File: src/rtl/prio_arbiter8_if.sv
// prio_arbiter8_if: request/grant bundle between requesters and the arbiter
interface prio_arbiter8_if;
  logic       en;
  logic [7:0] req;
  logic       done;
  logic [7:0] gnt;
  logic [2:0] gnt_id;
  logic       gnt_valid;
  logic       busy;
  logic       eo;
  logic       timeout;
  modport slave (input en, req, done, output gnt, gnt_id, gnt_valid, busy, eo, timeout);
  modport master(output en, req, done, input gnt, gnt_id, gnt_valid, busy, eo, timeout);
endinterface

File: src/rtl/prio_arbiter8.sv
// prio_arbiter8: 8-way priority/round-robin arbiter with registered grant, done handshake and timeout
module prio_arbiter8 #(
  parameter int ROUND_ROBIN = 1,
  parameter int TIMEOUT     = 255,
  parameter int CNT_W       = 8
) (
  input  logic             clk,
  input  logic             rst,
  prio_arbiter8_if.slave   arb
);
  typedef enum logic [1:0] {IDLE, GRANT, RELEASE} state_t;
  state_t             state_q, state_d;
  logic [7:0]         gnt_q, gnt_d;
  logic [2:0]         id_q, id_d;
  logic [2:0]         last_q, last_d;
  logic [CNT_W-1:0]   cnt_q, cnt_d;
  logic               eo_q, eo_d;
  logic               to_q, to_d;
  logic [2:0]         start;
  logic [2:0]         win;
  // winner search: downward from start with wrap; later iterations are closer to start and override
  always_comb begin
    start = (ROUND_ROBIN != 0) ? last_q - 3'd1 : 3'd7;
    win = 3'd0;
    for (int k = 7; k >= 0; k--)
      if (arb.req[start - 3'(k)]) win = start - 3'(k);
  end
  // next state, grant capture, hold counter and status
  always_comb begin
    state_d = state_q;
    gnt_d = gnt_q;
    id_d = id_q;
    last_d = last_q;
    cnt_d = cnt_q;
    to_d = 1'b0;
    eo_d = arb.en && state_q == IDLE && arb.req == 8'd0;
    case (state_q)
      IDLE: if (arb.en && arb.req != 8'd0) begin
        state_d = GRANT;
        gnt_d = 8'b1 << win;
        id_d = win;
        cnt_d = '0;
      end
      GRANT: if (arb.done) begin
        state_d = RELEASE;
        gnt_d = 8'd0;
      end else if (TIMEOUT != 0 && cnt_q == CNT_W'(TIMEOUT - 1)) begin
        state_d = RELEASE;
        gnt_d = 8'd0;
        to_d = 1'b1;
      end else cnt_d = cnt_q + 1'b1;
      RELEASE: begin
        state_d = IDLE;
        last_d = id_q;
      end
      default: state_d = IDLE;
    endcase
  end
  // state and output registers, cleared immediately by rst
  always_ff @(posedge clk or posedge rst)
    if (rst) begin
      state_q <= IDLE;
      gnt_q <= 8'd0;
      id_q <= 3'd0;
      last_q <= 3'd0;
      cnt_q <= '0;
      eo_q <= 1'b0;
      to_q <= 1'b0;
    end else begin
      state_q <= state_d;
      gnt_q <= gnt_d;
      id_q <= id_d;
      last_q <= last_d;
      cnt_q <= cnt_d;
      eo_q <= eo_d;
      to_q <= to_d;
    end
  assign arb.gnt = gnt_q;
  assign arb.gnt_id = id_q;
  assign arb.gnt_valid = |gnt_q;
  assign arb.busy = state_q != IDLE;
  assign arb.eo = eo_q;
  assign arb.timeout = to_q;
endmodule

File: src/flat_wrapper.sv
// flat-port wrapper written by rule: the top's interface ports become plain ports
module prio_arbiter8_flat 
#(
  parameter int ROUND_ROBIN = 1,
  parameter int TIMEOUT     = 255,
  parameter int CNT_W       = 8
)
  (clk, rst, arb_en, arb_req, arb_done, arb_gnt, arb_gnt_id, arb_gnt_valid, arb_busy, arb_eo, arb_timeout);
  prio_arbiter8_if arb_i ();
  input  logic clk;
  input  logic rst;
  input wire logic [$bits(arb_i.en)-1:0] arb_en;
  input wire logic [$bits(arb_i.req)-1:0] arb_req;
  input wire logic [$bits(arb_i.done)-1:0] arb_done;
  output wire logic [$bits(arb_i.gnt)-1:0] arb_gnt;
  output wire logic [$bits(arb_i.gnt_id)-1:0] arb_gnt_id;
  output wire logic [$bits(arb_i.gnt_valid)-1:0] arb_gnt_valid;
  output wire logic [$bits(arb_i.busy)-1:0] arb_busy;
  output wire logic [$bits(arb_i.eo)-1:0] arb_eo;
  output wire logic [$bits(arb_i.timeout)-1:0] arb_timeout;
  assign arb_i.en = arb_en;
  assign arb_i.req = arb_req;
  assign arb_i.done = arb_done;
  assign arb_gnt = arb_i.gnt;
  assign arb_gnt_id = arb_i.gnt_id;
  assign arb_gnt_valid = arb_i.gnt_valid;
  assign arb_busy = arb_i.busy;
  assign arb_eo = arb_i.eo;
  assign arb_timeout = arb_i.timeout;
  prio_arbiter8 #(.ROUND_ROBIN(ROUND_ROBIN), .TIMEOUT(TIMEOUT), .CNT_W(CNT_W)) u_core (.clk(clk), .rst(rst), .arb(arb_i));
endmodule
File: config.mk
export PLATFORM = asap7
export DESIGN_NAME = prio_arbiter8_flat
export DESIGN_NICKNAME = d
export VERILOG_FILES = /design/src/rtl/prio_arbiter8_if.sv /design/src/rtl/prio_arbiter8.sv /design/src/flat_wrapper.sv
export SDC_FILE = /design/constraint.sdc
export NUM_CORES = 1
export LEC_CHECK = 0
export ABC_AREA = 1
export BUFFER_PORTS_ARGS = -buffer_cell BUFx2_ASAP7_75t_R
export CAP_MARGIN = 15
export CORE_UTILIZATION = 60
export CORNER = TC
export DETAILED_ROUTE_END_ITERATION = 10
export HOLD_SLACK_MARGIN = 12.0
export PLACE_DENSITY = 0.82
export SYNTH_ARGS = -nofsm -noshare
export SYNTH_HDL_FRONTEND = slang
export SYNTH_SLANG_ARGS = --single-unit
export TNS_END_PERCENT = 30
File: constraint.sdc
# times in ps, capacitances in fF
create_clock -name clk -period 370 [get_ports clk]
set_input_delay 37 -clock clk [delete_from_list [all_inputs] [get_ports clk]]
set_output_delay 37 -clock clk [all_outputs]
set_load 2 [all_outputs]
==> reports/metrics.csv, run 1 <==
stage,metric,value,unit
status,status,"finished, final reports clean",
die,top_level_ports,27,
global_routing,grt.overflow.total,0,
setup_path,end_kind,register,
cells_and_area,fin_area,43.6,sq um
worst_hold_path,min_path_cells,5,
setup_path,r2r_cells,14,
sta,fmax,2770,MHz
clock_tree,insertion_delay,52,ps
setup_path,critPathLaunchType,register,
cells_and_area,area_growth_syn_to_layout,19.7,%
sta,rsz0062_at_grt,yes,
sta,max_slew_margin,30.9,%
route,ant_nets,0,
die,core_area,58.4,sq um
die,initial_core_util,62.3,%
setup_path,cp_data_arrival_time,394,ps
clock_tree,clkSlewWorstSetupHoldPaths,46,ps
run,maxCapViolations,0,
cells_and_area,fillCellCount,329,
sta,finalSetupViolCount,0,
yosys,synth-simple-area-share,25.8,%
route,avgRoutedWirePerCell,1.55,um
clock_tree,cts_root_buf,BUFx2,
global_routing,grt_max_degree,27,
place,dpl.hpwl,557,um
yosys,seq_area_frac_synth,27.1,%
route,initialDrtViolationCount,19,
global_routing,grt_pass1_wl,1120,um
yosys,synth.distinct_cells,24,
yosys,yosys_warnings,1,
cells_and_area,drive_gt1_share,27.0,%
place,port_buffers,26,
die,dieWidth,9.79,um
yosys,netlist_instances,314,
cells_and_area,nets,402,
sta,period_minus_slack,361,ps
sta,finalCritPeriodShare,97.5,%
setup_path,required,403,ps
yosys,synthAdderAreaFrac,0,%
yosys,async_reset_ff_share,100,%
clock_tree,htree_num_levels,1,
place,placed_area,41.6,sq um
sta,hold_viol_final,0,
yosys,synth_area_per_cell,0.116,sq um
setup_path,path_class,reg -> reg,
global_routing,grt_usage,8.64,%
yosys,synth_compound_area_share,33.1,%
clock_tree,clockBufferDepth,2,
route,firstDrtPassIters,4,
cells_and_area,final-seq-area,9.86,sq um
die,row_count,28,
route,vias,2888,
global_routing,grt_pass1_vias,2569,
worst_hold_path,hold_class,in -> reg,
yosys,yosys_most_used_dff,DFFASRHQNx1,
sta,skew,6.12,ps
cells_and_area,diodes,0,
yosys,synth_comb_area_leader,compound AO/OA/AOI/OAI gates,
clock_tree,cts_buffers,3,
yosys,ys_ff_latch,26,
yosys,synth-xor-area-share,4.41,%
sta,worst_slew_pin_slew,221,ps
cells_and_area,multi_input_area,23.3,sq um
sta,drv_slew,0,
route,drc,0,
yosys,syn_area,36.4,sq um
route,drt-total-wl,688,um
place,gp_congestion,0.575,
die,die_h,9.79,um
setup_path,worstPathMaxFanout,6,
clock_tree,cts_tree,built,
clock_tree,cts_sinks,26,
route,drt-vias-per-instance,6.49,
die,die_area,95.8,sq um
-- worst max-delay path: stages (launching register included) --
cell and delay, ps:
DFFASRHQNx1 68, BUFx6f 26, BUFx4f 22, NAND2x1 14, XOR2x2 36, INVx2 13
AOI21x1 15, NOR2x2 23, INVx3 11, AO21x1 27, AOI21x1 17, OAI21x1 13
AOI21x1 21, NAND2x1 20, OAI21x1 15
-- routing by layer --
layer | wire length [um] | GRT usage (%) | up-vias
M1 | - | - | 1132
M2 | 253 | 20.1 | 1581
M3 | 353 | 17.8 | 161
M4 | 64 | 1.97 | 14
M5 | 17 | 1.83 | 0
M6 | 0 | 0 | 0
M7 | 0 | 0 | -
-- placed cells by master, fill, tap and decap left out, types with 2 or more instances in the layout --
| cell | synthesis | routed |
|---|---|---|
| AND2x4 | 1 | 2 |
| TIEHIx1 | 1 | 26 |
| XOR2x2 | 6 | 6 |
| BUFx3 | 3 | 18 |
| NOR2x1 | 38 | 38 |
| XNOR2x2 | 4 | 4 |
| INVx2 | 4 | 2 |
| BUFx6f | 3 | 4 |
| INVx3 | 2 | 4 |
| AND3x1 | 3 | 3 |
| DFFASRHQNx1 | 26 | 26 |
| OR3x1 | 4 | 4 |
| AO21x1 | 24 | 24 |
| BUFx2 | 0 | 31 |
| NOR2x2 | 4 | 4 |
| AND2x2 | 15 | 14 |
| OA21x2 | 7 | 7 |
| INVx1 | 55 | 55 |
| NAND2x2 | 2 | 6 |
| NAND2x1 | 25 | 21 |
| OR5x1 | 3 | 3 |
| OR4x1 | 4 | 4 |
| AOI21x1 | 27 | 27 |
| BUFx4f | 0 | 2 |
| OAI21x1 | 52 | 52 |
-- kinds of logic (layout without fill, tap and decap cells) --
logic type,count (synthesis),count (layout)
flops,26,26
simple gates,100,100
other cells,1,26
buf+inv,67,117
compound gates,110,110
xor+xnor,10,10
-- area by class of cell --
class	instances	area share [%]
Clock buffer	4	0.904
Timing Repair Buffer	52	10.2
Multi-Input combinational cell	220	53.5
Tie cell	26	2.61
Tap cell	56	3.75
Inverter	61	6.46
Sequential cell	26	22.6
-- stage by stage --
step / std cells / hold WS [ps] / TNS, ps / util (%) / worst slack [ps]
final: 445 / 16.4 / 0 / 74.6 / 9.37
after global routing: 445 / 17.7 / -5.00 / 74.6 / -2.39
after CTS: 436 / 17.3 / -0.206 / 72.4 / -0.206
after detailed placement: 429 / 58.6 / -7.05 / 71.3 / -2.22
after global placement: 429 / 58.3 / 0 / 71.3 / 5.74
after floorplan: 339 / 39.3 / 0 / - / 18.0
-- flip-flops by register name (all words and copies together) (netlist names) --
register and count:
u_core.arb.gnt 8, u_core.arb.gnt_id 3, u_core.arb.timeout 1, u_core.state_q 2
u_core.arb.eo 1, u_core.last_q 3, u_core.cnt_q 8
-- final timing paths --
check                                  startpoint            endpoint  slack [ps]
worst min register to register  u_core.arb.gnt[6]   u_core.arb.gnt[6]          65
min in group asynchronous                     rst   u_core.arb.gnt[4]          33
worst max-delay path             u_core.last_q[0]   u_core.arb.gnt[6]           9
max in group asynchronous                     rst    u_core.last_q[1]         297
worst max register to register   u_core.last_q[0]   u_core.arb.gnt[6]           9
worst min-delay path                     arb_done  u_core.arb.timeout          16
-- synthesized netlist by cell type (4+ instances only) --
| master | instances | share of area [%] |
|---|---|---|
| DFFASRHQNx1 | 26 | 27 |
| AND2x2 | 15 | 3.6 |
| NOR2x2 | 4 | 1.6 |
| XOR2x2 | 6 | 2.6 |
| INVx2 | 4 | 0.64 |
| AO21x1 | 24 | 5.8 |
| XNOR2x2 | 4 | 1.8 |
| AOI21x1 | 27 | 8.7 |
| INVx1 | 55 | 6.6 |
| OR3x1 | 4 | 0.96 |
| OA21x2 | 7 | 2.0 |
| NOR2x1 | 38 | 9.1 |
| NAND2x1 | 25 | 6.0 |
| OR4x1 | 4 | 1.1 |
| OAI21x1 | 52 | 17 |
-- repair_timing --
item	in CTS	in global routing
endpoints found under the hold margin	1	0
resized for setup	1	12
cloned	0	0
setup buffers	1	9
pin swaps	2	13
hold buffers	2	0
endpoints found under the setup margin	4	9
Power of run 1 is left out: the tool's default activity adds up to more than one toggle a clock period on the data nets, which glitch-free logic cannot reach.
==> inputs of run 2 (changes only) <==
Settings changed: ABC_AREA 1 to not set, CORE_UTILIZATION 60 to 59, CTS_CLUSTER_SIZE set to 14, REMOVE_ABC_BUFFERS set to 1.
==> reports/metrics.csv, run 2 <==
stage,metric,value,unit
sta,hold_viol_final,0,
sta,max_slew_margin,32.8,%
setup_path,worstPathMaxFanout,11,
yosys,synth.distinct_cells,38,
cells_and_area,final_cell_mix,"BUFx3, BUFx2, INVx1",
yosys,seq_area_frac_synth,30.5,%
yosys,yosysMostFrequentCell,INVx1,
clock_tree,htree_num_levels,1,
sta,period_minus_slack,397,ps
route,wl_m2,230,um
yosys,synth_area_leader_cell,DFFASRHQNx1,
yosys,synth_area_per_cell,0.131,sq um
global_routing,grt_pass1_vias,2442,
clock_tree,clockBufferDepth,2,
cells_and_area,fin_area,39.8,sq um
setup_path,end_kind,register,
global_routing,grt_usage,9.23,%
route,ant_nets,0,
route,avgRoutedWirePerCell,1.67,um
route,drc,0,
setup_path,path_class,reg -> reg,
clock_tree,cts_sinks,26,
die,top_level_ports,27,
place,placed_area,39.2,sq um
clock_tree,insertion_delay,52,ps
cells_and_area,nets,347,
route,wl_m4,65,um
setup_path,cp_data_arrival_time,447,ps
cells_and_area,utilization,74.4,%
cells_and_area,fin_cells,388,
status,violations,setup timing,
route,drt-vias-per-instance,6.86,
die,core_area,53.5,sq um
die,row_count,27,
clock_tree,clkSlewWorstSetupHoldPaths,43,ps
yosys,ys_ff_latch,26,
clock_tree,cts_buffers,3,
cells_and_area,final_common_cell,BUFx3,
die,die_h,9.40,um
yosys,async_reset_ff_share,100,%
route,drt-total-wl,648,um
pwr,power.density,22900,nW/um^2
sta,finalCritPeriodShare,107,%
sta,skew,6.44,ps
yosys,synth.area.top_cells,"DFFASRHQNx1, OA211x2, NAND2x1, OR3x1, INVx1",
sta,worst_slew_pin_slew,215,ps
yosys,yosysTopAreaCellShare,30.5,%
route,wl_m3,341,um
setup_path,regToRegSetupSlack,-27,ps
global_routing,grt_max_degree,27,
worst_hold_path,hold_class,in -> reg,
die,initial_core_util,60.4,%
setup_path,critPathLaunchType,register,
cells_and_area,diodes,0,
place,gp_congestion,0.572,
die,die_area,88.4,sq um
die,dieWidth,9.40,um
sta,finalWorstSetupSlack,-26.8,ps
pwr,vdd_drop_max,0.00549,V
yosys,yosys_warnings,1,
place,place_inst,380,
sta,fmax,2520,MHz
global_routing,grt.overflow.total,0,
clock_tree,cts_tree,built,
yosys,yosys_most_used_dff,DFFASRHQNx1,
route,vias,2663,
sta,finalSetupViolCount,9,
yosys,syn_area,32.3,sq um
global_routing,grt_pass1_wl,1080,um
route,firstDrtPassIters,4,
place,dpl.hpwl,537,um
clock_tree,cts_root_buf,BUFx2,
cells_and_area,area_growth_syn_to_layout,23.2,%
cells_and_area,drive_gt1_share,41.3,%
setup_path,required,420,ps
sta,holdWs,19.5,ps
yosys,netlist_instances,247,
sta,rsz0062_at_grt,yes,
sta,drv_slew,0,
cells_and_area,fillCellCount,290,
pwr,power_leakage,28.9,nW
place,port_buffers,26,
yosys,synth_common_cells,"INVx1, DFFASRHQNx1, NAND2x1",
status,status,"finished, violations left",
route,initialDrtViolationCount,62,
run,maxCapViolations,0,
## run 2: cell count changes in the layout (fill, tap and decap cells not counted), sizes merged, moves of 5 or more
cell   delta
OAI22     +9
AO21     -10
OA211    +18
OAI21    -46
BUF      +18
NAND2     -7
AND3      +7
NOR2     -35
OR3      +13
NOR3      +5
OR2       +6
AOI21    -24
INV      -28
## run 2: final timing paths
check | depth (start not counted) | startpoint | end
setup / recovery | 10 | u_core.last_q[1] | u_core.arb.gnt[3]
hold / removal | 4 | arb_done | u_core.arb.timeout
setup reg to reg | 10 | u_core.last_q[1] | u_core.arb.gnt[3]
hold reg to reg | 1 | u_core.arb.gnt[1] | u_core.arb.gnt[1]
max in group asynchronous | 2 | rst | u_core.cnt_q[0]
min in group asynchronous | 2 | rst | u_core.cnt_q[6]
## run 2: area by class of cell
class	count	area [sq um]	share of cell area, %
multi-input cells	175	19.6	49.2
clock inverters	1	0.0729	0.183
flip-flops and latches	26	9.86	24.7
clock buffers	3	0.219	0.549
inverters	32	1.43	3.59
repair buffers	71	5.95	14.9
tie cells	26	1.14	2.86
well taps	54	1.57	3.95
## run 2: cells by family after synthesis
group / count (synthesis) / synth area share, %
simple gates: 89 / 26.4
compound gates: 77 / 29.7
buf+inv: 45 / 8.80
flops: 26 / 30.5
xor+xnor: 9 / 4.47
other cells: 1 / 0.135
## run 2: timing repair
| action | CTS | global route |
|---|---|---|
| setup endpoints to repair | 9 | 9 |
| gates cloned | 1 | 0 |
| hold buffers | 2 | 1 |
| setup buffers | 0 | 0 |
| hold endpoints to repair | 2 | 1 |
| pin swaps | 1 | 0 |
| resized for setup | 1 | 1 |
## run 2: critical path: stages, from the launching register on
cell and delay, ps:
DFFASRHQNx1 85, BUFx6f 34, AND2x2 26, AO21x1 28
AO22x1 31, OA211x2 34, OA211x2 32, OR4x1 41
BUFx3 21, AOI221x1 38, OAI22x1 21
## run 2: metal layers
metal	global-route usage (%)	vias up	share of wire, %
M4	1.91	16	10
M6	0	0	0
M2	20.6	1447	35
M1	-	1025	-
M3	20.5	175	53
M5	1.22	0	1.7
M7	0	-	0
## run 2: where the power goes
part | switching, mW | leakage (nW) | internal, mW
Sequential | 0.0225 | 4.07 | 0.0990
Clock | 0.0257 | 0.281 | 0.00962
Combinational | 0.370 | 24.6 | 0.386
Total | 0.418 | 28.9 | 0.495
## run 2: through the flow
stage | TNS [ps] | setup slack (ps) | total power, mW
after CTS | -163 | -19.8 | 0.909
after global placement | -112 | -17.5 | 0.861
final | -227 | -26.8 | 0.913
after global routing | -274 | -32.7 | 0.945
after detailed placement | -156 | -21.7 | 0.871
after floorplan | -1259 | -140 | 0.652
No activity file was read; power rests on OpenSTA's default activity.
==> inputs of run 3 (changes only) <==
Settings changed: SETUP_SLACK_MARGIN set to 50.0.
==> reports/metrics.csv, run 3 (synthesis results as in run 2) <==
stage,metric,value,unit
place,placed_area,39.2,sq um
route,avgRoutedWirePerCell,1.68,um
clock_tree,clkSlewWorstSetupHoldPaths,43,ps
die,initial_core_util,60.4,%
pwr,power_leakage,29.0,nW
sta,max_slew_margin,32.6,%
route,vias,2686,
pwr,power.density,22900,nW/um^2
setup_path,end_kind,register,
place,place_inst,380,
die,dieWidth,9.40,um
pwr,vdd_drop_max,0.00550,V
sta,rsz0062_at_grt,yes,
clock_tree,insertion_delay,53,ps
sta,fmax,2520,MHz
route,drt-vias-per-instance,6.92,
route,drc,0,
clock_tree,cts_buffers,3,
setup_path,path_class,reg -> reg,
setup_path,regToRegSetupSlack,-27,ps
route,initialDrtViolationCount,40,
sta,finalCritPeriodShare,107,%
setup_path,cp_data_arrival_time,447,ps
die,core_area,53.5,sq um
die,top_level_ports,27,
clock_tree,cts_tree,built,
cells_and_area,diodes,0,
setup_path,r2r_cells,10,
sta,period_minus_slack,397,ps
pwr,power_switching,418,uW
pwr,combPwrFrac,82.8,%
global_routing,grt_pass1_vias,2445,
global_routing,grt.overflow.total,0,
worst_hold_path,min_path_cells,4,
sta,skew,6.88,ps
pwr,intPower,496,uW
global_routing,grt_usage,9.24,%
setup_path,critPathLaunchType,register,
global_routing,grt_max_degree,27,
cells_and_area,area_growth_syn_to_layout,23.3,%
sta,finalWorstSetupSlack,-26.7,ps
sta,hold_viol_final,0,
clock_tree,htree_num_levels,1,
sta,worst_slew_pin_slew,216,ps
die,die_area,88.4,sq um
setup_path,required,420,ps
pwr,switching_share,45.8,%
route,drt-total-wl,651,um
die,die_h,9.40,um
die,row_count,27,
sta,finalSetupViolCount,9,
place,dpl.hpwl,537,um
global_routing,grt_pass1_wl,1080,um
pwr,power_frac_seq,13.3,%
clock_tree,cts_root_buf,BUFx2,
place,gp_congestion,0.572,
cells_and_area,drive_gt1_share,41.9,%
cells_and_area,fin_cells,388,
sta,drv_slew,0,
run,maxCapViolations,0,
clock_tree,cts_sinks,26,
cells_and_area,final_common_cell,BUFx3,
cells_and_area,fin_area,39.9,sq um
pwr,pwr-share-clk,3.9,%
worst_hold_path,hold_class,in -> reg,
status,violations,setup timing,
setup_path,worstPathMaxFanout,11,
cells_and_area,nets,347,
route,firstDrtPassIters,4,
route,ant_nets,0,
place,port_buffers,26,
status,status,"finished, violations left",
clock_tree,clockBufferDepth,2,
cells_and_area,final_cell_mix,"BUFx3, BUFx2, INVx1",
run 3: changes by cell type in the layout (fill, tap and decap cells not counted):
| cell | before | now |
|---|---|---|
| AO21x1 | 14 | 12 |
| AO21x2 | 0 | 2 |
run 3: area by class of cell:
| class | count | area, sq um |
|---|---|---|
| clock inverters | 1 | 0.0729 |
| repair buffers | 71 | 5.95 |
| flip-flops and latches | 26 | 9.86 |
| clock buffers | 3 | 0.219 |
| multi-input cells | 175 | 19.6 |
| fillers | 288 | 13.7 |
| well taps | 54 | 1.57 |
| tie cells | 26 | 1.14 |
| inverters | 32 | 1.43 |
run 3: final timing paths:
| path | from | to |
|---|---|---|
| worst min register to register | u_core.arb.gnt[2] | u_core.arb.gnt[2] |
| max in group asynchronous | rst | u_core.cnt_q[0] |
| worst min-delay path | arb_done | u_core.arb.timeout |
| worst max-delay path | u_core.last_q[1] | u_core.arb.gnt[3] |
| worst max register to register | u_core.last_q[1] | u_core.arb.gnt[3] |
| min in group asynchronous | rst | u_core.cnt_q[5] |
run 3: critical path, cell delays in order (launching register included):
cell	delay (ps)
DFFASRHQNx1	85
BUFx6f	34
AND2x2	26
AO21x1	28
AO22x1	31
OA211x2	34
OA211x2	32
OR4x1	41
BUFx3	21
AOI221x1	38
OAI22x1	21
run 3: timing repair:
item                       4_1_cts  5_1_grt
hold endpoints to repair         2        1
setup buffers                    0        0
gates cloned                     1        0
pin swaps                        2       10
setup endpoints to repair       12       12
gates resized for setup          2        2
hold buffers                     2        1
run 3: per-layer routing:
layer,up-vias,routed length [um],GRT usage [%]
M7,-,0,0
M6,0,0,0
M5,0,11,1.22
M4,18,66,1.91
M3,183,342,20.6
M2,1460,230,20.6
M1,1025,-,-
run 3: through the flow:
step | hold slack [ps] | setup WS (ps) | TNS, ps | power [mW] | utilization, %
floorplan | 40.4 | -140 | -1259 | 0.652 | -
global placement | 59.8 | -17.5 | -112 | 0.861 | 73.3
finish | 19.7 | -26.7 | -225 | 0.914 | 74.5
global route | 18.6 | -32.7 | -274 | 0.946 | 74.5
detailed placement | 60.6 | -21.7 | -156 | 0.871 | 73.3
CTS | 13.3 | -19.8 | -163 | 0.909 | 74.3
run 3: power by group through the flow:
stage	Sequential (mW)	Combinational, mW	Clock (mW)
floorplan	0.139	0.513	0
global placement	0.123	0.738	0
detailed placement	0.123	0.747	0
CTS	0.121	0.753	0.0355
global route	0.123	0.786	0.0368
finish	0.121	0.757	0.0354
